Note: the PDK is modified. The flow below ran on ASAP7 with modified .lib files, in which the cells' delays, pin capacitances and power were randomly rescaled. The results are therefore not those of the original ASAP7. The other PDK files (.lef, .gds, wire RC) are unchanged.

### src/rtl/clahe_frame_scheduler_pkg.sv
// Shared constants, state encoding and small helpers for the CLAHE frame scheduler.
package clahe_frame_scheduler_pkg;

    localparam int TILE_NUM  = 16;
    localparam int BINS      = 256;
    localparam int TILE_W    = $clog2(TILE_NUM);
    localparam int CLR_AW    = 12;
    localparam int CLR_WORDS = TILE_NUM * BINS;

    localparam logic [CLR_AW-1:0] CLR_LAST = CLR_AW'(CLR_WORDS - 1);

    typedef enum logic [1:0] {
        ST_IDLE  = 2'd0,
        ST_START = 2'd1,
        ST_WAIT  = 2'd2,
        ST_CLEAR = 2'd3
    } sched_state_t;

    function automatic logic is_last_tile(input logic [TILE_W-1:0] tile);
        return tile == TILE_W'(TILE_NUM - 1);
    endfunction

endpackage

### src/rtl/clahe_frame_scheduler_if.sv
// Signal bundle between the frame scheduler (slave side) and its environment:
// video timing, histogram RAM control, CDF engine handshake and mapper LUT select.
interface clahe_frame_scheduler_if;
    import clahe_frame_scheduler_pkg::*;

    logic              enable;
    logic              in_vsync;
    logic              in_href;
    logic              cdf_done;
    logic              hist_acc_en;
    logic              hist_bank_sel;
    logic              cdf_start;
    logic [TILE_W-1:0] cdf_tile;
    logic              clr_en;
    logic [CLR_AW-1:0] clr_addr;
    logic              lut_bank_sel;
    logic              lut_valid;
    logic              busy;
    logic              frame_skip;
    logic              err_timeout;

    modport master (
        output enable, in_vsync, in_href, cdf_done,
        input  hist_acc_en, hist_bank_sel, cdf_start, cdf_tile, clr_en, clr_addr,
               lut_bank_sel, lut_valid, busy, frame_skip, err_timeout
    );

    modport slave (
        input  enable, in_vsync, in_href, cdf_done,
        output hist_acc_en, hist_bank_sel, cdf_start, cdf_tile, clr_en, clr_addr,
               lut_bank_sel, lut_valid, busy, frame_skip, err_timeout
    );

endinterface

### src/rtl/clahe_frame_scheduler_vsync_edge.sv
// One-cycle rise/fall pulses of the frame-valid signal, relative to its registered copy.
module clahe_frame_scheduler_vsync_edge (
    input  logic i_pclk,
    input  logic i_rst,
    input  logic i_vsync,
    output logic o_rise,
    output logic o_fall
);

    logic r_vs_d;

    always_ff @(posedge i_pclk) begin
        if (i_rst) begin
            r_vs_d <= 1'b0;
        end else begin
            r_vs_d <= i_vsync;
        end
    end

    assign o_rise = i_vsync & ~r_vs_d;
    assign o_fall = ~i_vsync & r_vs_d;

endmodule

### src/rtl/clahe_frame_scheduler.sv
// Frame-level sequencer: gates histogram accumulation, runs the CDF engine over all
// tiles after each accepted frame, then wipes the processed histogram bank.
module clahe_frame_scheduler
    import clahe_frame_scheduler_pkg::*;
#(
    parameter int CDF_TIMEOUT = 8192
) (
    input  logic                   i_pclk,
    input  logic                   i_rst,
    clahe_frame_scheduler_if.slave bus
);

    localparam int                WAIT_W    = $clog2(CDF_TIMEOUT) + 1;
    localparam logic [WAIT_W-1:0] WAIT_LAST = WAIT_W'(CDF_TIMEOUT - 1);

    sched_state_t      r_state;
    sched_state_t      w_state_next;
    logic              r_acc_ok;
    logic              r_frame_skip;
    logic              r_hist_bank;
    logic              r_lut_bank;
    logic              r_lut_valid;
    logic              r_err_timeout;
    logic [TILE_W-1:0] r_tile;
    logic [WAIT_W-1:0] r_wait_cnt;
    logic [CLR_AW-1:0] r_clr_addr;

    logic w_rise;
    logic w_fall;
    logic w_frame_go;
    logic w_advance;
    logic w_timeout_hit;

    clahe_frame_scheduler_vsync_edge u_vsync_edge (
        .i_pclk  (i_pclk),
        .i_rst   (i_rst),
        .i_vsync (bus.in_vsync),
        .o_rise  (w_rise),
        .o_fall  (w_fall)
    );

    always_ff @(posedge i_pclk) begin
        if (i_rst) begin
            r_state <= ST_IDLE;
        end else begin
            r_state <= w_state_next;
        end
    end

    // A frame is only processed if it was accepted at its rising edge (acc_ok held
    // through the frame), which also guarantees the FSM is idle at its falling edge.
    always_comb begin
        w_state_next  = r_state;
        w_frame_go    = 1'b0;
        w_advance     = 1'b0;
        w_timeout_hit = 1'b0;
        case (r_state)
            ST_IDLE: begin
                if (w_fall && r_acc_ok) begin
                    w_frame_go   = 1'b1;
                    w_state_next = ST_START;
                end
            end
            ST_START: begin
                w_state_next = ST_WAIT;
            end
            ST_WAIT: begin
                if (bus.cdf_done) begin
                    w_advance = 1'b1;
                end else if (r_wait_cnt == WAIT_LAST) begin
                    w_advance     = 1'b1;
                    w_timeout_hit = 1'b1;
                end
                if (w_advance) begin
                    w_state_next = is_last_tile(r_tile) ? ST_CLEAR : ST_START;
                end
            end
            ST_CLEAR: begin
                if (r_clr_addr == CLR_LAST) begin
                    w_state_next = ST_IDLE;
                end
            end
            default: begin
                w_state_next = ST_IDLE;
            end
        endcase
    end

    always_ff @(posedge i_pclk) begin
        if (i_rst) begin
            r_acc_ok      <= 1'b0;
            r_frame_skip  <= 1'b0;
            r_hist_bank   <= 1'b0;
            r_lut_bank    <= 1'b0;
            r_lut_valid   <= 1'b0;
            r_err_timeout <= 1'b0;
            r_tile        <= '0;
            r_wait_cnt    <= '0;
            r_clr_addr    <= '0;
        end else begin
            if (!bus.in_vsync) begin
                r_acc_ok <= bus.enable & (w_state_next == ST_IDLE);
            end
            r_frame_skip <= w_rise & ~r_acc_ok;

            if (w_frame_go) begin
                r_hist_bank <= ~r_hist_bank;
                r_tile      <= '0;
            end else if (w_advance && !is_last_tile(r_tile)) begin
                r_tile <= r_tile + TILE_W'(1);
            end

            if (r_state == ST_START) begin
                r_wait_cnt <= '0;
            end else if (r_state == ST_WAIT) begin
                r_wait_cnt <= r_wait_cnt + WAIT_W'(1);
            end

            if (w_timeout_hit) begin
                r_err_timeout <= 1'b1;
            end

            // The new LUT set becomes visible to the mapper as soon as the last tile is done.
            if (w_advance && is_last_tile(r_tile)) begin
                r_lut_bank  <= ~r_lut_bank;
                r_lut_valid <= 1'b1;
            end

            if (r_state == ST_CLEAR) begin
                r_clr_addr <= (r_clr_addr == CLR_LAST) ? '0 : r_clr_addr + CLR_AW'(1);
            end
        end
    end

    assign bus.hist_acc_en   = bus.in_href & bus.in_vsync & r_acc_ok;
    assign bus.hist_bank_sel = r_hist_bank;
    assign bus.cdf_start     = (r_state == ST_START);
    assign bus.cdf_tile      = r_tile;
    assign bus.clr_en        = (r_state == ST_CLEAR);
    assign bus.clr_addr      = r_clr_addr;
    assign bus.lut_bank_sel  = r_lut_bank;
    assign bus.lut_valid     = r_lut_valid;
    assign bus.busy          = (r_state != ST_IDLE);
    assign bus.frame_skip    = r_frame_skip;
    assign bus.err_timeout   = r_err_timeout;

endmodule
### src/flat_wrapper.sv
// flat-port wrapper written by rule: the top's interface ports become plain ports
module clahe_frame_scheduler_flat import clahe_frame_scheduler_pkg::*;
#(
    parameter int CDF_TIMEOUT = 8192
)
  (i_pclk, i_rst, bus_enable, bus_in_vsync, bus_in_href, bus_cdf_done, bus_hist_acc_en, bus_hist_bank_sel, bus_cdf_start, bus_cdf_tile, bus_clr_en, bus_clr_addr, bus_lut_bank_sel, bus_lut_valid, bus_busy, bus_frame_skip, bus_err_timeout);
  clahe_frame_scheduler_if bus_i ();
  input  logic i_pclk;
  input  logic i_rst;
  input wire logic [$bits(bus_i.enable)-1:0] bus_enable;
  input wire logic [$bits(bus_i.in_vsync)-1:0] bus_in_vsync;
  input wire logic [$bits(bus_i.in_href)-1:0] bus_in_href;
  input wire logic [$bits(bus_i.cdf_done)-1:0] bus_cdf_done;
  output wire logic [$bits(bus_i.hist_acc_en)-1:0] bus_hist_acc_en;
  output wire logic [$bits(bus_i.hist_bank_sel)-1:0] bus_hist_bank_sel;
  output wire logic [$bits(bus_i.cdf_start)-1:0] bus_cdf_start;
  output wire logic [$bits(bus_i.cdf_tile)-1:0] bus_cdf_tile;
  output wire logic [$bits(bus_i.clr_en)-1:0] bus_clr_en;
  output wire logic [$bits(bus_i.clr_addr)-1:0] bus_clr_addr;
  output wire logic [$bits(bus_i.lut_bank_sel)-1:0] bus_lut_bank_sel;
  output wire logic [$bits(bus_i.lut_valid)-1:0] bus_lut_valid;
  output wire logic [$bits(bus_i.busy)-1:0] bus_busy;
  output wire logic [$bits(bus_i.frame_skip)-1:0] bus_frame_skip;
  output wire logic [$bits(bus_i.err_timeout)-1:0] bus_err_timeout;
  assign bus_i.enable = bus_enable;
  assign bus_i.in_vsync = bus_in_vsync;
  assign bus_i.in_href = bus_in_href;
  assign bus_i.cdf_done = bus_cdf_done;
  assign bus_hist_acc_en = bus_i.hist_acc_en;
  assign bus_hist_bank_sel = bus_i.hist_bank_sel;
  assign bus_cdf_start = bus_i.cdf_start;
  assign bus_cdf_tile = bus_i.cdf_tile;
  assign bus_clr_en = bus_i.clr_en;
  assign bus_clr_addr = bus_i.clr_addr;
  assign bus_lut_bank_sel = bus_i.lut_bank_sel;
  assign bus_lut_valid = bus_i.lut_valid;
  assign bus_busy = bus_i.busy;
  assign bus_frame_skip = bus_i.frame_skip;
  assign bus_err_timeout = bus_i.err_timeout;
  clahe_frame_scheduler #(.CDF_TIMEOUT(CDF_TIMEOUT)) u_core (.i_pclk(i_pclk), .i_rst(i_rst), .bus(bus_i));
endmodule
### config.mk
export PLATFORM = asap7
export DESIGN_NAME = clahe_frame_scheduler_flat
export DESIGN_NICKNAME = d
export VERILOG_FILES = /design/src/rtl/clahe_frame_scheduler_pkg.sv /design/src/rtl/clahe_frame_scheduler_if.sv /design/src/rtl/clahe_frame_scheduler_vsync_edge.sv /design/src/rtl/clahe_frame_scheduler.sv /design/src/flat_wrapper.sv
export SDC_FILE = /design/constraint.sdc
export NUM_CORES = 1
export LEC_CHECK = 0
export ABC_AREA = 1
export BC_NLDM_LIB_FILES = /design/modified/asap7sc7p5t_AO_RVT_FF_nldm_211120.lib /design/modified/asap7sc7p5t_INVBUF_RVT_FF_nldm_220122.lib /design/modified/asap7sc7p5t_OA_RVT_FF_nldm_211120.lib /design/modified/asap7sc7p5t_SIMPLE_RVT_FF_nldm_211120.lib /design/modified/asap7sc7p5t_SEQ_RVT_FF_nldm_220123.lib
export BUFFER_PORTS_ARGS = -buffer_cell BUFx2_ASAP7_75t_R
export CAP_MARGIN = 20
export CELL_PAD_IN_SITES_DETAIL_PLACEMENT = 0
export CELL_PAD_IN_SITES_GLOBAL_PLACEMENT = 1
export CORE_MARGIN = 2
export CORE_UTILIZATION = 48
export CORNER = BC
export CTS_CLUSTER_SIZE = 14
export DETAILED_ROUTE_END_ITERATION = 10
export PLACE_DENSITY_LB_ADDON = 0.1
export SYNTH_ARGS = -nofsm -noshare
export SYNTH_HDL_FRONTEND = slang
export SYNTH_SLANG_ARGS = --single-unit
### constraint.sdc
# times in ps, capacitances in fF
create_clock -name i_pclk -period 220 [get_ports i_pclk]
set_input_delay 11 -clock i_pclk [delete_from_list [all_inputs] [get_ports i_pclk]]
set_output_delay 11 -clock i_pclk [all_outputs]
set_load 5 [all_outputs]
### asap7_excerpts/config.mk
# Excerpt of asap7/config.mk
# The design's config.mk overrides what is set with ?=.
export DONT_USE_CELLS          = *x1p*_ASAP7* *xp*_ASAP7*
export DONT_USE_CELLS          += SDF* ICG*
export IO_PLACER_H             ?= M4
export IO_PLACER_V             ?= M5
export MIN_ROUTING_LAYER       ?= M2
export MIN_CLK_ROUTING_LAYER   ?= M4
export MAX_ROUTING_LAYER       ?= M7
### asap7_excerpts/tech.lef
# Excerpt of asap7/lef/asap7_tech_1x_201209.lef
LAYER M2
  TYPE ROUTING ;
  DIRECTION HORIZONTAL ;
  WIDTH 0.018 ;
  PITCH 0.045 0.036 ;
END M2
LAYER M3
  TYPE ROUTING ;
  DIRECTION VERTICAL ;
  PITCH 0.036 ;
  WIDTH 0.018 ;
END M3
LAYER M4
  TYPE ROUTING ;
  DIRECTION HORIZONTAL ;
  PITCH 0.048 ;
  WIDTH 0.024 ;
END M4
LAYER M5
  TYPE ROUTING ;
  DIRECTION VERTICAL ;
  PITCH 0.048 ;
  WIDTH 0.024 ;
END M5
LAYER M6
  TYPE ROUTING ;
  DIRECTION HORIZONTAL ;
  PITCH 0.064 ;
  WIDTH 0.032 ;
END M6
LAYER M7
  TYPE ROUTING ;
  DIRECTION VERTICAL ;
  PITCH 0.064 ;
  WIDTH 0.032 ;
  TYPE ROUTING ;
  DIRECTION VERTICAL ;
END M7
# Excerpt of asap7/lef/asap7sc7p5t_28_R_1x_220121a.lef
SITE asap7sc7p5t
  CLASS CORE ;
  SIZE 0.054 BY 0.270 ;
END asap7sc7p5t
### asap7_excerpts/setRC.tcl
# Excerpt of asap7/setRC.tcl
# kohm/um and fF/um, for estimates until the routed wires are extracted.
set_layer_rc -layer M2 -resistance 4.62311E-02 -capacitance 1.84542E-01
set_layer_rc -layer M3 -resistance 3.63251E-02 -capacitance 1.53955E-01
set_layer_rc -layer M4 -resistance 2.03083E-02 -capacitance 1.89434E-01
set_layer_rc -layer M5 -resistance 1.93005E-02 -capacitance 1.71593E-01
set_layer_rc -layer M6 -resistance 1.18619E-02 -capacitance 1.76146E-01
set_layer_rc -layer M7 -resistance 1.25311E-02 -capacitance 1.47030E-01
set_wire_rc -signal -resistance 3.23151E-02 -capacitance 1.73323E-01
set_wire_rc -clock -resistance 5.13971E-02 -capacitance 1.44549E-01
### asap7_excerpts/modified/cells.lib
/* modified .lib: these are not the original PDK's values */
/* Excerpt of the modified library that the flow read. It holds, for a selection of cell families,
   the type with the most total area after synthesis of the first run. Some cells of the worst setup
   path after layout of the first run are included. Some of that path's arcs have their delay table,
   with only the index points near the path's slews and loads. The other tables are samples, cut to
   their first index points. All files have the units and conditions of the first. Other cells,
   attributes and tables are omitted. */
/* /design/modified/asap7sc7p5t_AO_RVT_FF_nldm_211120.lib (modified) */
library (asap7sc7p5t_AO_RVT_FF_nldm_211120) {
  delay_model : table_lookup;
  capacitive_load_unit (1,ff);
  leakage_power_unit : "1pW";
  time_unit : "1ps";
  voltage_unit : "1V";
  nom_voltage : 0.77;
  lu_table_template (delay_template_7x7_x1) {
    variable_1 : input_net_transition;
    variable_2 : total_output_net_capacitance;
  }
  cell (AO21x1_ASAP7_75t_R) {
    area : 0.08748;
    leakage_power () {
      value : 196.016;
    }
    pin (Y) {
      direction : output;
      function : "(A1 * A2) + (B)";
      max_capacitance : 46.08;
      timing () {
        related_pin : "A1";
        timing_sense : positive_unate;
        timing_type : combinational;
        cell_rise (delay_template_7x7_x1) {
          index_1 ("5, 10");
          index_2 ("0.72, 1.44");
          values ( \
            "12.3055, 14.5756", \
            "13.1817, 15.4555" \
          );
        }
      }
    }
    pin (A1) {
      direction : input;
      capacitance : 0.508407;
    }
    pin (A2) {
      direction : input;
      capacitance : 0.520022;
    }
    pin (B) {
      direction : input;
      capacitance : 0.52026;
    }
  }
}
/* /design/modified/asap7sc7p5t_INVBUF_RVT_FF_nldm_220122.lib (modified) */
library (asap7sc7p5t_INVBUF_RVT_FF_nldm_211120) {
  lu_table_template (delay_template_7x7_x1) {
    variable_1 : input_net_transition;
    variable_2 : total_output_net_capacitance;
  }
  power_lut_template (power_template_7x7_x1) {
    variable_1 : input_transition_time;
    variable_2 : total_output_net_capacitance;
  }
  cell (BUFx2_ASAP7_75t_R) {
    area : 0.0729;
    leakage_power () {
      value : 201.79;
    }
    pin (Y) {
      direction : output;
      function : "A";
      max_capacitance : 92.16;
      timing () {
        related_pin : "A";
        timing_sense : positive_unate;
        timing_type : combinational;
        cell_rise (delay_template_7x7_x1) {
          index_1 ("5, 10, 20");
          index_2 ("1.44, 2.88, 5.76");
          values ( \
            "8.21312, 9.69331, 12.318", \
            "9.2, 10.6764, 13.3027", \
            "10.9489, 12.4161, 15.0358" \
          );
        }
      }
    }
    pin (A) {
      direction : input;
      capacitance : 0.519338;
    }
  }
  cell (INVx1_ASAP7_75t_R) {
    area : 0.04374;
    leakage_power () {
      value : 65.8847;
    }
    pin (Y) {
      direction : output;
      function : "!A";
      max_capacitance : 46.08;
      timing () {
        related_pin : "A";
        timing_sense : negative_unate;
        timing_type : combinational;
        cell_rise (delay_template_7x7_x1) {
          index_1 ("5, 10, 20, 40");
          index_2 ("1.44, 2.88");
          values ( \
            "5.04493, 7.76641", \
            "6.22841, 8.93762", \
            "8.20377, 11.4128", \
            "10.9242, 15.2229" \
          );
        }
      }
      internal_power () {
        related_pin : "A";
        rise_power (power_template_7x7_x1) {
          index_1 ("5, 10");
          index_2 ("0.72, 1.44");
          values ( \
            "0.154553, 0.159175", \
            "0.148808, 0.15159" \
          );
        }
      }
    }
    pin (A) {
      direction : input;
      capacitance : 0.676879;
    }
  }
  cell (INVx3_ASAP7_75t_R) {
    area : 0.0729;
    pin (Y) {
      direction : output;
      function : "!A";
      max_capacitance : 92.16;
      timing () {
        related_pin : "A";
        timing_sense : negative_unate;
        timing_type : combinational;
        cell_rise (delay_template_7x7_x1) {
          index_1 ("40, 80, 160");
          index_2 ("1.44, 2.88");
          values ( \
            "6.79623, 8.98931", \
            "9.17774, 12.0704", \
            "12.7155, 16.5376" \
          );
        }
      }
    }
    pin (A) {
      direction : input;
      capacitance : 1.93986;
    }
  }
}
/* /design/modified/asap7sc7p5t_OA_RVT_FF_nldm_211120.lib (modified) */
library (asap7sc7p5t_OA_RVT_FF_nldm_211120) {
  lu_table_template (delay_template_7x7_x1) {
    variable_1 : input_net_transition;
    variable_2 : total_output_net_capacitance;
  }
  cell (OAI21x1_ASAP7_75t_R) {
    area : 0.11664;
    leakage_power () {
      value : 139.193;
    }
    pin (Y) {
      direction : output;
      function : "(!A1 * !A2) + (!B)";
      max_capacitance : 46.08;
      timing () {
        related_pin : "A1";
        timing_sense : negative_unate;
        timing_type : combinational;
        cell_rise (delay_template_7x7_x1) {
          index_1 ("5, 10, 20");
          index_2 ("0.72, 1.44, 2.88");
          values ( \
            "4.34574, 5.43782, 7.55079", \
            "5.20383, 6.27878, 8.39821", \
            "6.63588, 7.96547, 10.2358" \
          );
        }
      }
    }
    pin (A1) {
      direction : input;
      capacitance : 1.27639;
    }
    pin (A2) {
      direction : input;
      capacitance : 1.11129;
    }
    pin (B) {
      direction : input;
      capacitance : 1.42026;
    }
  }
}
/* /design/modified/asap7sc7p5t_SIMPLE_RVT_FF_nldm_211120.lib (modified) */
library (asap7sc7p5t_SIMPLE_RVT_FF_nldm_250407) {
  lu_table_template (delay_template_7x7) {
    variable_1 : input_net_transition;
    variable_2 : total_output_net_capacitance;
  }
  power_lut_template (power_template_7x7) {
    variable_1 : input_transition_time;
    variable_2 : total_output_net_capacitance;
  }
  cell (AND3x1_ASAP7_75t_R) {
    area : 0.08748;
    cell_leakage_power : 88.9856;
    leakage_power () {
      value : 88.9856;
    }
    pin (Y) {
      direction : output;
      function : "(A * B * C)";
      max_capacitance : 46.08;
    }
    pin (A) {
      direction : input;
      capacitance : 0.561857;
    }
    pin (B) {
      direction : input;
      capacitance : 0.526704;
    }
    pin (C) {
      direction : input;
      capacitance : 0.555059;
    }
  }
  cell (AND3x4_ASAP7_75t_R) {
    area : 0.20412;
    pin (Y) {
      direction : output;
      function : "(A * B * C)";
      max_capacitance : 184.32;
      timing () {
        related_pin : "A";
        timing_sense : positive_unate;
        timing_type : combinational;
        cell_rise (delay_template_7x7) {
          index_1 ("5, 10");
          index_2 ("2.88, 5.76");
          values ( \
            "17.7721, 20.5474", \
            "19.0595, 21.8336" \
          );
        }
      }
    }
    pin (A) {
      direction : input;
      capacitance : 0.933324;
    }
    pin (B) {
      direction : input;
      capacitance : 0.895011;
    }
    pin (C) {
      direction : input;
      capacitance : 0.925523;
    }
  }
  cell (NAND2x1_ASAP7_75t_R) {
    area : 0.08748;
    cell_leakage_power : 163.571;
    leakage_power () {
      value : 163.571;
    }
    pin (Y) {
      direction : output;
      function : "(!A) + (!B)";
      max_capacitance : 46.08;
      internal_power () {
        related_pin : "B";
        rise_power (power_template_7x7) {
          index_1 ("5, 10");
          index_2 ("0.72, 1.44");
          values ( \
            "0.240863, 0.263341", \
            "0.219681, 0.239183" \
          );
        }
      }
    }
    pin (A) {
      direction : input;
      capacitance : 0.917133;
    }
    pin (B) {
      direction : input;
      capacitance : 0.918467;
    }
  }
  cell (NAND3x2_ASAP7_75t_R) {
    area : 0.2916;
    pin (Y) {
      direction : output;
      function : "(!A) + (!B) + (!C)";
      max_capacitance : 92.16;
      timing () {
        related_pin : "A";
        timing_sense : negative_unate;
        timing_type : combinational;
        cell_rise (delay_template_7x7) {
          index_1 ("10, 20, 40");
          index_2 ("2.88, 5.76, 11.52");
          values ( \
            "7.79191, 10.6849, 16.2512", \
            "9.93125, 12.9926, 18.5688", \
            "13.0131, 17.0008, 23.333" \
          );
        }
      }
    }
    pin (A) {
      direction : input;
      capacitance : 2.45743;
    }
    pin (B) {
      direction : input;
      capacitance : 2.3978;
    }
    pin (C) {
      direction : input;
      capacitance : 2.22471;
    }
  }
  cell (NOR2x1_ASAP7_75t_R) {
    area : 0.08748;
    cell_leakage_power : 111.012;
    leakage_power () {
      value : 111.012;
    }
    pin (Y) {
      direction : output;
      function : "(!A * !B)";
      max_capacitance : 46.08;
    }
    pin (A) {
      direction : input;
      capacitance : 0.795291;
    }
    pin (B) {
      direction : input;
      capacitance : 0.806059;
    }
  }
  cell (NOR2x2_ASAP7_75t_R) {
    area : 0.1458;
    pin (Y) {
      direction : output;
      function : "(!A * !B)";
      max_capacitance : 92.16;
      timing () {
        related_pin : "B";
        timing_sense : negative_unate;
        timing_type : combinational;
        cell_fall (delay_template_7x7) {
          index_1 ("5, 10, 20, 40");
          index_2 ("1.44, 2.88, 5.76, 11.52, 23.04");
          values ( \
            "5.80945, 7.63093, 11.0807, 17.7984, 31.1101", \
            "7.13499, 9.09486, 12.5847, 19.3496, 32.6922", \
            "8.84564, 11.4375, 15.5893, 22.4522, 35.8404", \
            "11.1344, 14.5036, 19.9316, 28.4364, 42.1899" \
          );
        }
      }
    }
    pin (A) {
      direction : input;
      capacitance : 1.53907;
    }
    pin (B) {
      direction : input;
      capacitance : 1.6254;
    }
  }
  cell (OR2x2_ASAP7_75t_R) {
    area : 0.08748;
    cell_leakage_power : 241.366;
    leakage_power () {
      value : 241.366;
    }
    pin (Y) {
      direction : output;
      function : "(A) + (B)";
      max_capacitance : 92.16;
      timing () {
        related_pin : "B";
        timing_sense : positive_unate;
        timing_type : combinational;
        cell_rise (delay_template_7x7) {
          index_1 ("10, 20");
          index_2 ("1.44, 2.88, 5.76");
          values ( \
            "13.5387, 15.6497, 19.3807", \
            "16.0374, 18.146, 21.8789" \
          );
        }
      }
    }
    pin (A) {
      direction : input;
      capacitance : 0.493742;
    }
    pin (B) {
      direction : input;
      capacitance : 0.491956;
    }
  }
}
/* /design/modified/asap7sc7p5t_SEQ_RVT_FF_nldm_220123.lib (modified) */
library (asap7sc7p5t_SEQ_RVT_FF_nldm_220123) {
  lu_table_template (delay_template_7x7) {
    variable_1 : input_net_transition;
    variable_2 : total_output_net_capacitance;
  }
  power_lut_template (passive_power_template_7x1) {
    variable_1 : input_transition_time;
  }
  cell (DFFHQNx1_ASAP7_75t_R) {
    area : 0.2916;
    leakage_power () {
      value : 351.126;
    }
    pin (QN) {
      direction : output;
      function : "IQN";
      max_capacitance : 46.08;
      timing () {
        related_pin : "CLK";
        timing_sense : non_unate;
        timing_type : rising_edge;
        cell_fall (delay_template_7x7) {
          index_1 ("10, 20");
          index_2 ("5.76, 11.52");
          values ( \
            "45.7195, 58.7109", \
            "48.1068, 61.1248" \
          );
        }
      }
    }
    pin (CLK) {
      direction : input;
      capacitance : 0.469809;
      internal_power () {
        when : "(!D * !QN)";
        fall_power (passive_power_template_7x1) {
          index_1 ("5, 10, 20");
          values ( \
            "1.10221, 1.09331, 1.08539" \
          );
        }
      }
    }
    pin (D) {
      direction : input;
      capacitance : 0.559215;
    }
    ff (IQN,IQNN) {
      clocked_on : "CLK";
      next_state : "!D";
    }
  }
}
# results with the modified .lib
# Cells and area after synthesis of the first run, for the excerpt's cell types
[synth_cell_usage]
columns = ["cell", "count", "total_area_um2"]
rows = [
  ["DFFHQNx1", 39, 11.372],
  ["INVx1", 61, 2.668],
  ["NAND2x1", 28, 2.449],
  ["NOR2x1", 23, 2.012],
  ["OAI21x1", 17, 1.983],
  ["AND3x1", 12, 1.050],
  ["AO21x1", 12, 1.050],
  ["NOR2x2", 7, 1.021],
  ["OR2x2", 4, 0.350],
  ["NAND3x2", 1, 0.292],
  ["BUFx2", 3, 0.219],
  ["AND3x4", 1, 0.204],
  ["INVx3", 2, 0.146],
  ["types not in the excerpt (13)", 41, 4.782],
  ["all cells", 251, 29.597],
]

# Worst setup path after layout of the first run, arc by arc
# Loads are pin plus wire capacitance. Wire resistance can move a delay away from a plain table lookup.
[layout_launch]
path_kind = "flip-flop to flip-flop"
launch_clk_at_ps = 23.0
[layout_path_arcs]
columns = ["cell", "arc", "edge_in_out", "input_wire_delay_ps", "input_transition_ps", "fanout", "load_fF", "arc_delay_ps", "t_out_ps"]
rows = [
  ["DFFHQNx1", "CLK to QN", "rise to fall", 0.0, 15.6, 7, 7.56, 50.9, 73.9],
  ["INVx3", "A to Y", "fall to rise", 0.6, 42.9, 2, 2.18, 8.1, 82.6],
  ["NOR2x2", "B to Y", "rise to fall", 0.1, 9.8, 5, 5.99, 12.6, 95.3],
  ["NAND3x2", "A to Y", "fall to rise", 0.4, 25.0, 6, 6.49, 14.5, 110.1],
  ["NOR2x2", "B to Y", "rise to fall", 0.7, 22.1, 3, 1.89, 9.9, 120.8],
  ["INVx1", "A to Y", "fall to rise", 0.1, 11.2, 3, 2.21, 7.9, 128.7],
  ["OR2x2", "B to Y", "rise to rise", 0.1, 11.4, 2, 2.09, 14.8, 143.6],
  ["AND3x4", "A to Y", "rise to rise", 0.2, 9.0, 1, 0.72, 16.7, 160.5],
]
[layout_path_end]
arrival_ps = 160.6
required_time_ps = 236.9
setup_slack_ps = 76.3

# results with the modified .lib
==> results.toml, run 1 <==
[status]
run_status = "finished clean"

[cells_and_area]
drive_gt1_share_pct = 28.6
final-seq-area_sq_um = 11.4
final_cell_area_sq_um = 33.9
layout_common_cells = "INVx1 (61), DFFHQNx1 (39), BUFx2 (38), NAND2x1 (28), NOR2x1 (23)"
utilization_pct = 57.6
num_antenna_cells = 0
multi_input_area_sq_um = 14.8
nNetsFinal = 292
final_common_cell = "INVx1"
area_delta_synth_final_pct = 14.4
n_fill_cell = 336
fin_cells = 343

[drt]
first_pass_iters = 3
drt-initial-drc-count = 42
routed_wl_um = 459
drc = 0
drtAntennaViolNets = 0
drt-m2-wl_um = 190
route.m3.wl_um = 207
post_drt_wl_per_cell_um = 1.34
routed-via-count = 1866
wl_m4_um = 45
routed_via_density = 5.44

[critical_path]
r2r_end = "u_core.r_wait_cnt[6]"
r2r-start = "u_core.r_state[0]"
cp-endpoint = "u_core.r_wait_cnt[6]"
cp_slowest_stage_delay_ps = 51
critical_path_buf_inv_count = 2
critPathLaunch = "u_core.r_state[0]"
worst_ep_arrival_time_ps = 161
crit_type = "register to register"
r2r_setup_slack_ps = 76
cpMaxStageDelayCell = "DFFHQNx1"
crit_path_end_kind = "register"
critPathMaxFanout = 7
start_kind = "register"
cp_cell_sequence = "INVx3 -> NOR2x2 -> NAND3x2 -> NOR2x2 -> INVx1 -> OR2x2 -> AND3x4"
reg2reg_depth = 7
crit_required_ps = 237
path_delay_family = "simple AND/OR/NAND/NOR gates"
crit_top_cell = "NOR2x2"
cp.depth = 7

[synth]
synth_cells = 251
syn-cell-area_sq_um = 29.6
synth_top_area_share_pct = 38.4
synth_area_leaders = "DFFHQNx1 (38%), INVx1 (9.0%), NAND2x1 (8.3%)"
yosys.area_share.xor_xnor_pct = 0
synth_comb_area_leader = "simple AND/OR/NAND/NOR gates"
synth_fa_ha_area_share_pct = 0
ys_warn_count = 1
yosysUniqueCellTypes = 26
synth-compound-area-share_pct = 18.2
synth-simple-area-share_pct = 31.7
syn-num-nets = 257
seq_area_frac_synth_pct = 38.4
avgSynthCellArea_sq_um = 0.118
synth_top_area_cell = "DFFHQNx1"
synth-seq-cells = 39

[clocking]
hold_buffers = 2
clockRootBuffer = "BUFx2"
clkLatencyLatePin_ps = 24
clk_pin_slew_ps = 16
ctsResizeCount = 0
cts_tree = "built"
htree_levels = 2
clockBufferDepth = 2
cts_sinks = 39
cts_setup_buffers = 0
cts_buffers = 5

[timing]
hold_violations = 0
slew_viol_final = 0
setup_viol = 0
rsz0062_at_grt = "false"
period_minus_slack_ps = 144
finalCritPeriodShare_pct = 65.3
fin_setup_tns_ps = 0
fmaxAchievable_ghz = 6.96
skew_ps = 1.83
slew_headroom_pct = 75.2
tightest_slew_ps = 79.2

[global_route]
grtUsageTotal_pct = 4.47
grt_max_degree = 18
grt_overflow = 0
grt_pass1_vias = 1880
grt_pass1_wl_um = 822

[job]
cap_violations = 0

[floorplan]
design.die.area_sq_um = 140
io_pins = 31
initial_utilization_pct = 50.3
die_w_um = 11.9
design.core.area_sq_um = 58.8
rows = 28
die_h_um = 11.9

[power]
ir_worst_vdd_mv = 3.47
p_leak_nw = 42.5
power.total_mw = 0.582
power_density_nw_per_um2 = 17200

[placement]
numPortBuffers = 30
dp.cells = 333
hpwl_um = 373
gp_congestion = 0.546
post_dp_cell_area_sq_um = 33.1

[min_path]
hp-class = "input pin to register"
[per-layer routing]
layer | track usage [%] | vias to the layer above | part of all wire (%)
M7 | 0 | - | 0
M5 | 1.28 | 0 | 3.1
M1 | - | 830 | -
M3 | 8.27 | 51 | 45
M4 | 2.77 | 25 | 9.8
M2 | 9.63 | 960 | 41
M6 | 0 | 0 | 0
[how the worst min path moves through the flow]
stage | from | endpoint | slack, ps | cells past startpoint
3_5_place_dp | bus_in_vsync | u_core.u_vsync_edge.r_vs_d | 22 | 3
4_1_cts | i_rst | u_core.r_state[0] | 0.9 | 3
5_1_grt | i_rst | u_core.r_state[0] | 0.7 | 3
6_report | i_rst | u_core.r_state[0] | 1 | 3
3_3_place_gp | bus_in_vsync | u_core.u_vsync_edge.r_vs_d | 22 | 3
2_1_floorplan | i_rst | u_core.u_vsync_edge.r_vs_d | 9 | 1
[worst min-delay path, stage by stage]
cell and delay [ps]:
BUFx2 10, AO21x1 11, INVx1 3
[synthesized netlist by cell type]
master and n:
OR2x2 4, AO21x1 12, BUFx2 3, NAND2x2 6, OR4x1 2, BUFx6f 1, AND3x1 12, OR3x1 1
NOR2x2 7, NAND3x1 3, OA21x2 5, AND3x2 1, INVx4 1, INVx3 2, AOI21x1 7, NAND2x1 28
AND3x4 1, OA211x2 7, INVx1 61, NOR2x1 23, OAI21x1 17, AND2x2 3, DFFHQNx1 39, INVx2 3
NAND3x2 1, OA31x2 1
[cell type report]
cell class	instances	area share, %
clock buffer	8	1.98
inverter	67	9.08
multi-input combinational	141	43.7
sequential	39	33.6
tap	56	4.82
timing repair buffer	32	6.89
[registers in the layout, indices dropped and copies added, names as in the netlist]
register / cells
u_core.r_state: 2
u_core.bus.err_timeout: 1
u_core.bus.lut_bank_sel: 1
u_core.bus.frame_skip: 1
u_core.bus.clr_addr: 12
u_core.bus.lut_valid: 1
u_core.bus.cdf_tile: 4
u_core.u_vsync_edge.r_vs_d: 1
u_core.r_acc_ok: 1
u_core.bus.hist_bank_sel: 1
u_core.r_wait_cnt: 14
[stage by stage]
step	setup WS, ps	hold WS [ps]
5_1_grt	67.7	0.661
2_1_floorplan	78.9	9.07
3_5_place_dp	72.4	22.1
4_1_cts	75.7	0.925
6_report	76.3	1.25
3_3_place_gp	75.7	22.1
[power breakdown]
part	total (mW)	switching [mW]	internal [mW]
combinational	0.0258	0.0142	0.0116
clock	0.150	0.0817	0.0680
sequential	0.406	0.000999	0.405
total	0.582	0.0970	0.485
[cells by family after synthesis]
logic type,after synthesis
AND/OR/NAND/NOR,92
AO/OA/AOI/OAI,49
buffers and inverters,71
flip-flops,39
(Power assumes the default switching activity.)
==> run 2: changes to the inputs <==
ABC_AREA = 0   (was 1)
CORE_UTILIZATION = 40   (was 48)
clock period = 130 ps   (was 220 ps; I/O delays follow)
# results with the modified .lib
==> results.toml, run 2 <==
[timing]
setup_viol = 26
tightest_slew_ps = 27.8
finalCritPeriodShare_pct = 116
slew_viol_final = 0
period_minus_slack_ps = 151
skew_ps = 1.81
fmaxAchievable_ghz = 6.64
hold_violations = 0
fin_ws_ps = -20.7
rsz0062_at_grt = "true"
slew_headroom_pct = 91.3

[cells_and_area]
fin_cells = 356
final-seq-area_sq_um = 11.4
top_register = "u_core.r_wait_cnt"
drive_gt1_share_pct = 46.6
n_fill_cell = 361
utilization_pct = 57.7
num_antenna_cells = 0
nNetsFinal = 303
final_common_cell = "BUFx3"
area_delta_synth_final_pct = 38.5
multi_input_area_sq_um = 13.2
layout_common_cells = "BUFx3 (55), BUFx2 (40), DFFHQNx1 (39), INVx1 (29), AND3x1 (24)"
largest_register_ffs = 14

[drt]
wl_m4_um = 30
first_pass_iters = 2
drt-initial-drc-count = 24
routed-via-count = 2012
post_drt_wl_per_cell_um = 1.58
drtAntennaViolNets = 0
routed_via_density = 5.65
drt-m2-wl_um = 216
drc = 0
route.m3.wl_um = 297
routed_wl_um = 561

[placement]
place_ws_ps = -26.2
gp_congestion = 0.528
hpwl_um = 428
numPortBuffers = 30
dp.cells = 328

[status]
violations = "setup timing"
run_status = "complete, but fails checks"

[power]
ir_worst_vdd_mv = 4.39
p_leak_nw = 60.5
internal_power_mw = 0.771
power_density_nw_per_um2 = 25900
p_sw_mw = 0.163
power_frac_comb_pct = 3.8
p_seq_share_pct = 73.5
power.total_mw = 0.935
clkPwrFrac_pct = 22.7
p_sw_share_pct = 17.5

[clocking]
clk_pin_slew_ps = 17
cts_sinks = 39
cts_buffers = 5
clockBufferDepth = 2
clkLatencyLatePin_ps = 24
cts_tree = "built"
htree_levels = 2
clockRootBuffer = "BUFx2"

[critical_path]
cpMaxStageDelayCell = "DFFHQNx1"
critPathMaxFanout = 2
crit_type = "register to register"
cp_cell_sequence = "OR5x1 -> OR5x1 -> OA21x2 -> AOI211x1 -> AO32x1"
crit_top_cell = "OR5x1"
crit_path_end_kind = "register"
start_kind = "register"
cp_slowest_stage_delay_ps = 35
crit_required_ps = 148
worst_ep_arrival_time_ps = 168

[floorplan]
initial_utilization_pct = 41.7
rows = 29
design.core.area_sq_um = 62.6
io_pins = 31
design.die.area_sq_um = 146
die_h_um = 12.1
die_w_um = 12.1

[synth]
seq_area_frac_synth_pct = 43.6
avgSynthCellArea_sq_um = 0.128
synth_common_cells = "DFFHQNx1 (39), INVx1 (30), AND3x1 (24)"
syn-cell-area_sq_um = 26.1
synth_cells = 204
yosysUniqueCellTypes = 26
yosys.cell_count.top_type = "DFFHQNx1"
synthFlopType = "DFFHQNx1"
ys_warn_count = 1
synth_area_leaders = "DFFHQNx1 (44%), AND3x1 (8.1%), NAND2x1 (6.0%)"
synth-seq-cells = 39
synth_top_area_share_pct = 43.6
async_flop_share_pct = 0
syn-num-nets = 210
synth_top_area_cell = "DFFHQNx1"

[global_route]
grt_max_degree = 15
grt_pass1_vias = 2043
grt_pass1_wl_um = 916
grt_overflow = 0
grtUsageTotal_pct = 4.71

[min_path]
hp-class = "input pin to register"

[job]
cap_violations = 0
## run 2: changes by cell type in the layout (fill, tap and decap cells not counted), moves of 8 or more
| cell | before | now |
|---|---|---|
| BUFx3 | 0 | 55 |
| INVx1 | 61 | 29 |
| AO21x1 | 12 | 0 |
| NAND2x1 | 28 | 16 |
| NOR2x1 | 23 | 5 |
| OR3x1 | 1 | 17 |
| OR4x1 | 2 | 10 |
| OAI21x1 | 17 | 7 |
| AND3x1 | 12 | 24 |
## run 2: routing by layer
layer  GRT usage [%]  part of all wire, %
M5              1.38                  3.2
M2              9.08                   39
M3              10.5                   53
M7                 0                    0
M4              1.77                  5.3
M6                 0                    0
## run 2: path summary, 6_finish.rpt
kind                          startpoint                     end  slack, ps  cells past startpoint
hold reg to reg   u_core.bus.err_timeout  u_core.bus.err_timeout         32                      1
hold / removal              bus_cdf_done  u_core.bus.err_timeout          2                      4
setup reg to reg  u_core.bus.clr_addr[7]         u_core.r_acc_ok        -21                      5
setup / recovery  u_core.bus.clr_addr[7]         u_core.r_acc_ok        -21                      5
## run 2: final cells by class
| class | count | area share, % |
|---|---|---|
| clock inverters | 3 | 0.485 |
| flip-flops and latches | 39 | 31.5 |
| clock buffers | 5 | 1.01 |
| inverters | 30 | 3.68 |
| multi-input cells | 127 | 36.6 |
| well taps | 58 | 4.68 |
| repair buffers | 94 | 22.0 |
## run 2: metrics by stage
step / hold WS (ps) / cell area, sq um / TNS [ps]
after global placement: 14.8 / 33.2 / -395
final: 2.01 / 36.1 / -335
after global routing: 0.849 / 36.1 / -436
after detailed placement: 14.8 / 33.2 / -425
after CTS: 0.860 / 35.3 / -340
after floorplan: 10.8 / 26.2 / -527
## run 2: what timing repair did
item                                    4_1_cts  5_1_grt
setup buffers                                 9        5
gates cloned                                  1        0
endpoints found under the hold margin         5        1
endpoints found under the setup margin       25       27
hold buffers                                  4        1
pin swaps                                    19       24
gates resized for setup                       6        7
## run 2: logic make-up after synthesis
group	after synthesis	share of synthesized area, %
flip-flops	39	43.6
XOR/XNOR	8	4.98
AO/OA/AOI/OAI	16	7.61
buffers and inverters	39	7.83
AND/OR/NAND/NOR	102	36.0
## run 2: critical path: cells and delay by family, from the launching register on
kind,cells,cell delay (ps)
AND/OR/NAND/NOR,2,66
AO/OA/AOI/OAI,3,42
flip-flops,1,35
## run 2: power groups by stage
| stage | Clock (mW) | Sequential (mW) | Combinational [mW] |
|---|---|---|---|
| 2_1_floorplan | 0 | 0.711 | 0.0212 |
| 3_3_place_gp | 0 | 0.711 | 0.0301 |
| 3_5_place_dp | 0 | 0.711 | 0.0305 |
| 4_1_cts | 0.215 | 0.687 | 0.0348 |
| 5_1_grt | 0.231 | 0.686 | 0.0372 |
| 6_report | 0.212 | 0.687 | 0.0355 |
==> run 3: changes to the inputs <==
CORE_UTILIZATION = 48   (was 40)
clock period = 185 ps   (was 130 ps; I/O delays follow)
# results with the modified .lib
==> results.toml, run 3 (synthesized netlist as in run 2, its figures left out) <==
[status]
run_status = "finished clean"

[timing]
fin_ws_ps = 18.8
rsz0062_at_grt = "false"
slew_headroom_pct = 80.7
fmaxAchievable_ghz = 6.02
tightest_slew_ps = 61.6
slew_viol_final = 0
period_minus_slack_ps = 166
setup_viol = 0
finalCritPeriodShare_pct = 89.8
skew_ps = 2.04
hold_violations = 0
fin_setup_tns_ps = 0
fin_hold_ws_ps = 4.85

[clocking]
clockBufferDepth = 2
cts_tree = "built"
cts_sinks = 39
cts_setup_buffers = 0
clockRootBuffer = "BUFx2"
clk_pin_slew_ps = 15
clkLatencyLatePin_ps = 23
cts_buffers = 5
htree_levels = 2

[cells_and_area]
nNetsFinal = 253
multi_input_area_sq_um = 12.7
drive_gt1_share_pct = 34.3
num_antenna_cells = 0
largest_register_ffs = 14
n_fill_cell = 282
fin_cells = 300
final-seq-area_sq_um = 11.4
top_register = "u_core.r_wait_cnt"
layout_common_cells = "BUFx2 (41), DFFHQNx1 (39), INVx1 (30), AND3x1 (24), NAND2x1 (18)"
utilization_pct = 60.5
area_delta_synth_final_pct = 18.7
final_cell_area_sq_um = 31.0
final_common_cell = "BUFx2"

[drt]
drt-m2-wl_um = 183
post_drt_wl_per_cell_um = 1.51
wl_m4_um = 37
first_pass_iters = 2
drc = 0
routed_via_density = 5.98
route.m3.wl_um = 220
routed-via-count = 1794
drtAntennaViolNets = 0
drt-initial-drc-count = 43
routed_wl_um = 452

[min_path]
min_to = "u_core.u_vsync_edge.r_vs_d"
holdCritStartpoint = "bus_in_vsync"
hp-class = "input pin to register"
whs_path_depth = 3

[critical_path]
cp_cell_sequence = "OR2x2 -> OR5x1 -> BUFx3 -> OR4x1 -> XOR2x2 -> AND2x2"
reg2reg_depth = 6
critical_path_buf_inv_count = 1
r2r-start = "u_core.r_wait_cnt[0]"
crit_type = "register to register"
crit_path_end_kind = "register"
path_delay_family = "simple AND/OR/NAND/NOR gates"
cpMaxStageDelayCell = "DFFHQNx1"
critPathLaunch = "u_core.r_wait_cnt[0]"
cp.depth = 6
critPathMaxFanout = 5
worst_ep_arrival_time_ps = 183
cp_slowest_stage_delay_ps = 37
r2r_end = "u_core.r_wait_cnt[8]"
crit_required_ps = 202
r2r_setup_slack_ps = 19
start_kind = "register"

[power]
power.total_mw = 0.679
clkPwrFrac_pct = 25.9
power_frac_comb_pct = 3.0
p_sw_share_pct = 15.8
ir_worst_vdd_mv = 4.37
p_seq_share_pct = 71.1
p_leak_nw = 41.3
internal_power_mw = 0.572
p_sw_mw = 0.107
power_density_nw_per_um2 = 22000

[floorplan]
io_pins = 31
rows = 26
design.core.area_sq_um = 51.2
initial_utilization_pct = 50.9
die_h_um = 11.4
die_w_um = 11.4
design.die.area_sq_um = 129

[placement]
dp.cells = 287
place_ws_ps = 16.5
post_dp_cell_area_sq_um = 29.9
hpwl_um = 354
gp_congestion = 0.526
numPortBuffers = 30

[global_route]
grt_pass1_wl_um = 755
grtUsageTotal_pct = 4.49
grt_overflow = 0
grt_pass1_vias = 1779
grt_max_degree = 18

[job]
cap_violations = 0
run 3: tightest hold or removal path: stages:
cell    delay (ps)
BUFx2            7
BUFx2            8
AND2x2          14
run 3: timing repair:
item / in CTS / in global routing
resized for setup: 0 / 0
hold buffers: 5 / 0
endpoints found under the hold margin: 5 / 0
endpoints found under the setup margin: 0 / 0
run 3: power groups by stage:
| stage | clock [mW] | combinational, mW | sequential, mW |
|---|---|---|---|
| 2_1_floorplan | 0 | 0.0148 | 0.500 |
| 3_3_place_gp | 0 | 0.0183 | 0.500 |
| 3_5_place_dp | 0 | 0.0185 | 0.500 |
| 4_1_cts | 0.178 | 0.0206 | 0.483 |
| 5_1_grt | 0.186 | 0.0215 | 0.483 |
| 6_report | 0.176 | 0.0205 | 0.483 |
run 3: layout make-up:
cell class              instances  share of cell area (%)
clock buffers                   8                    2.17
inverters                      30                    4.24
multi-input cells             126                    40.9
flip-flops and latches         39                    36.7
well taps                      52                    4.90
repair buffers                 45                    11.1
run 3: worst max-delay path by stage:
| stage | endpoint | slack [ps] |
|---|---|---|
| 6_report | u_core.r_wait_cnt[8] | 19 |
| 5_1_grt | u_core.r_wait_cnt[8] | 14 |
| 4_1_cts | u_core.r_wait_cnt[8] | 19 |
| 3_5_place_dp | u_core.r_wait_cnt[8] | 17 |
| 3_3_place_gp | u_core.bus.clr_addr[9] | 18 |
| 2_1_floorplan | u_core.r_acc_ok | 11 |
run 3: routing by layer:
layer / GRT usage [%] / up-vias / part of all wire [%]
M1: - / 757 / -
M2: 9.30 / 952 / 40
M3: 9.10 / 66 / 49
M4: 2.28 / 19 / 8.2
M5: 1.11 / 0 / 2.0
M6: 0 / 0 / 0
M7: 0 / - / 0
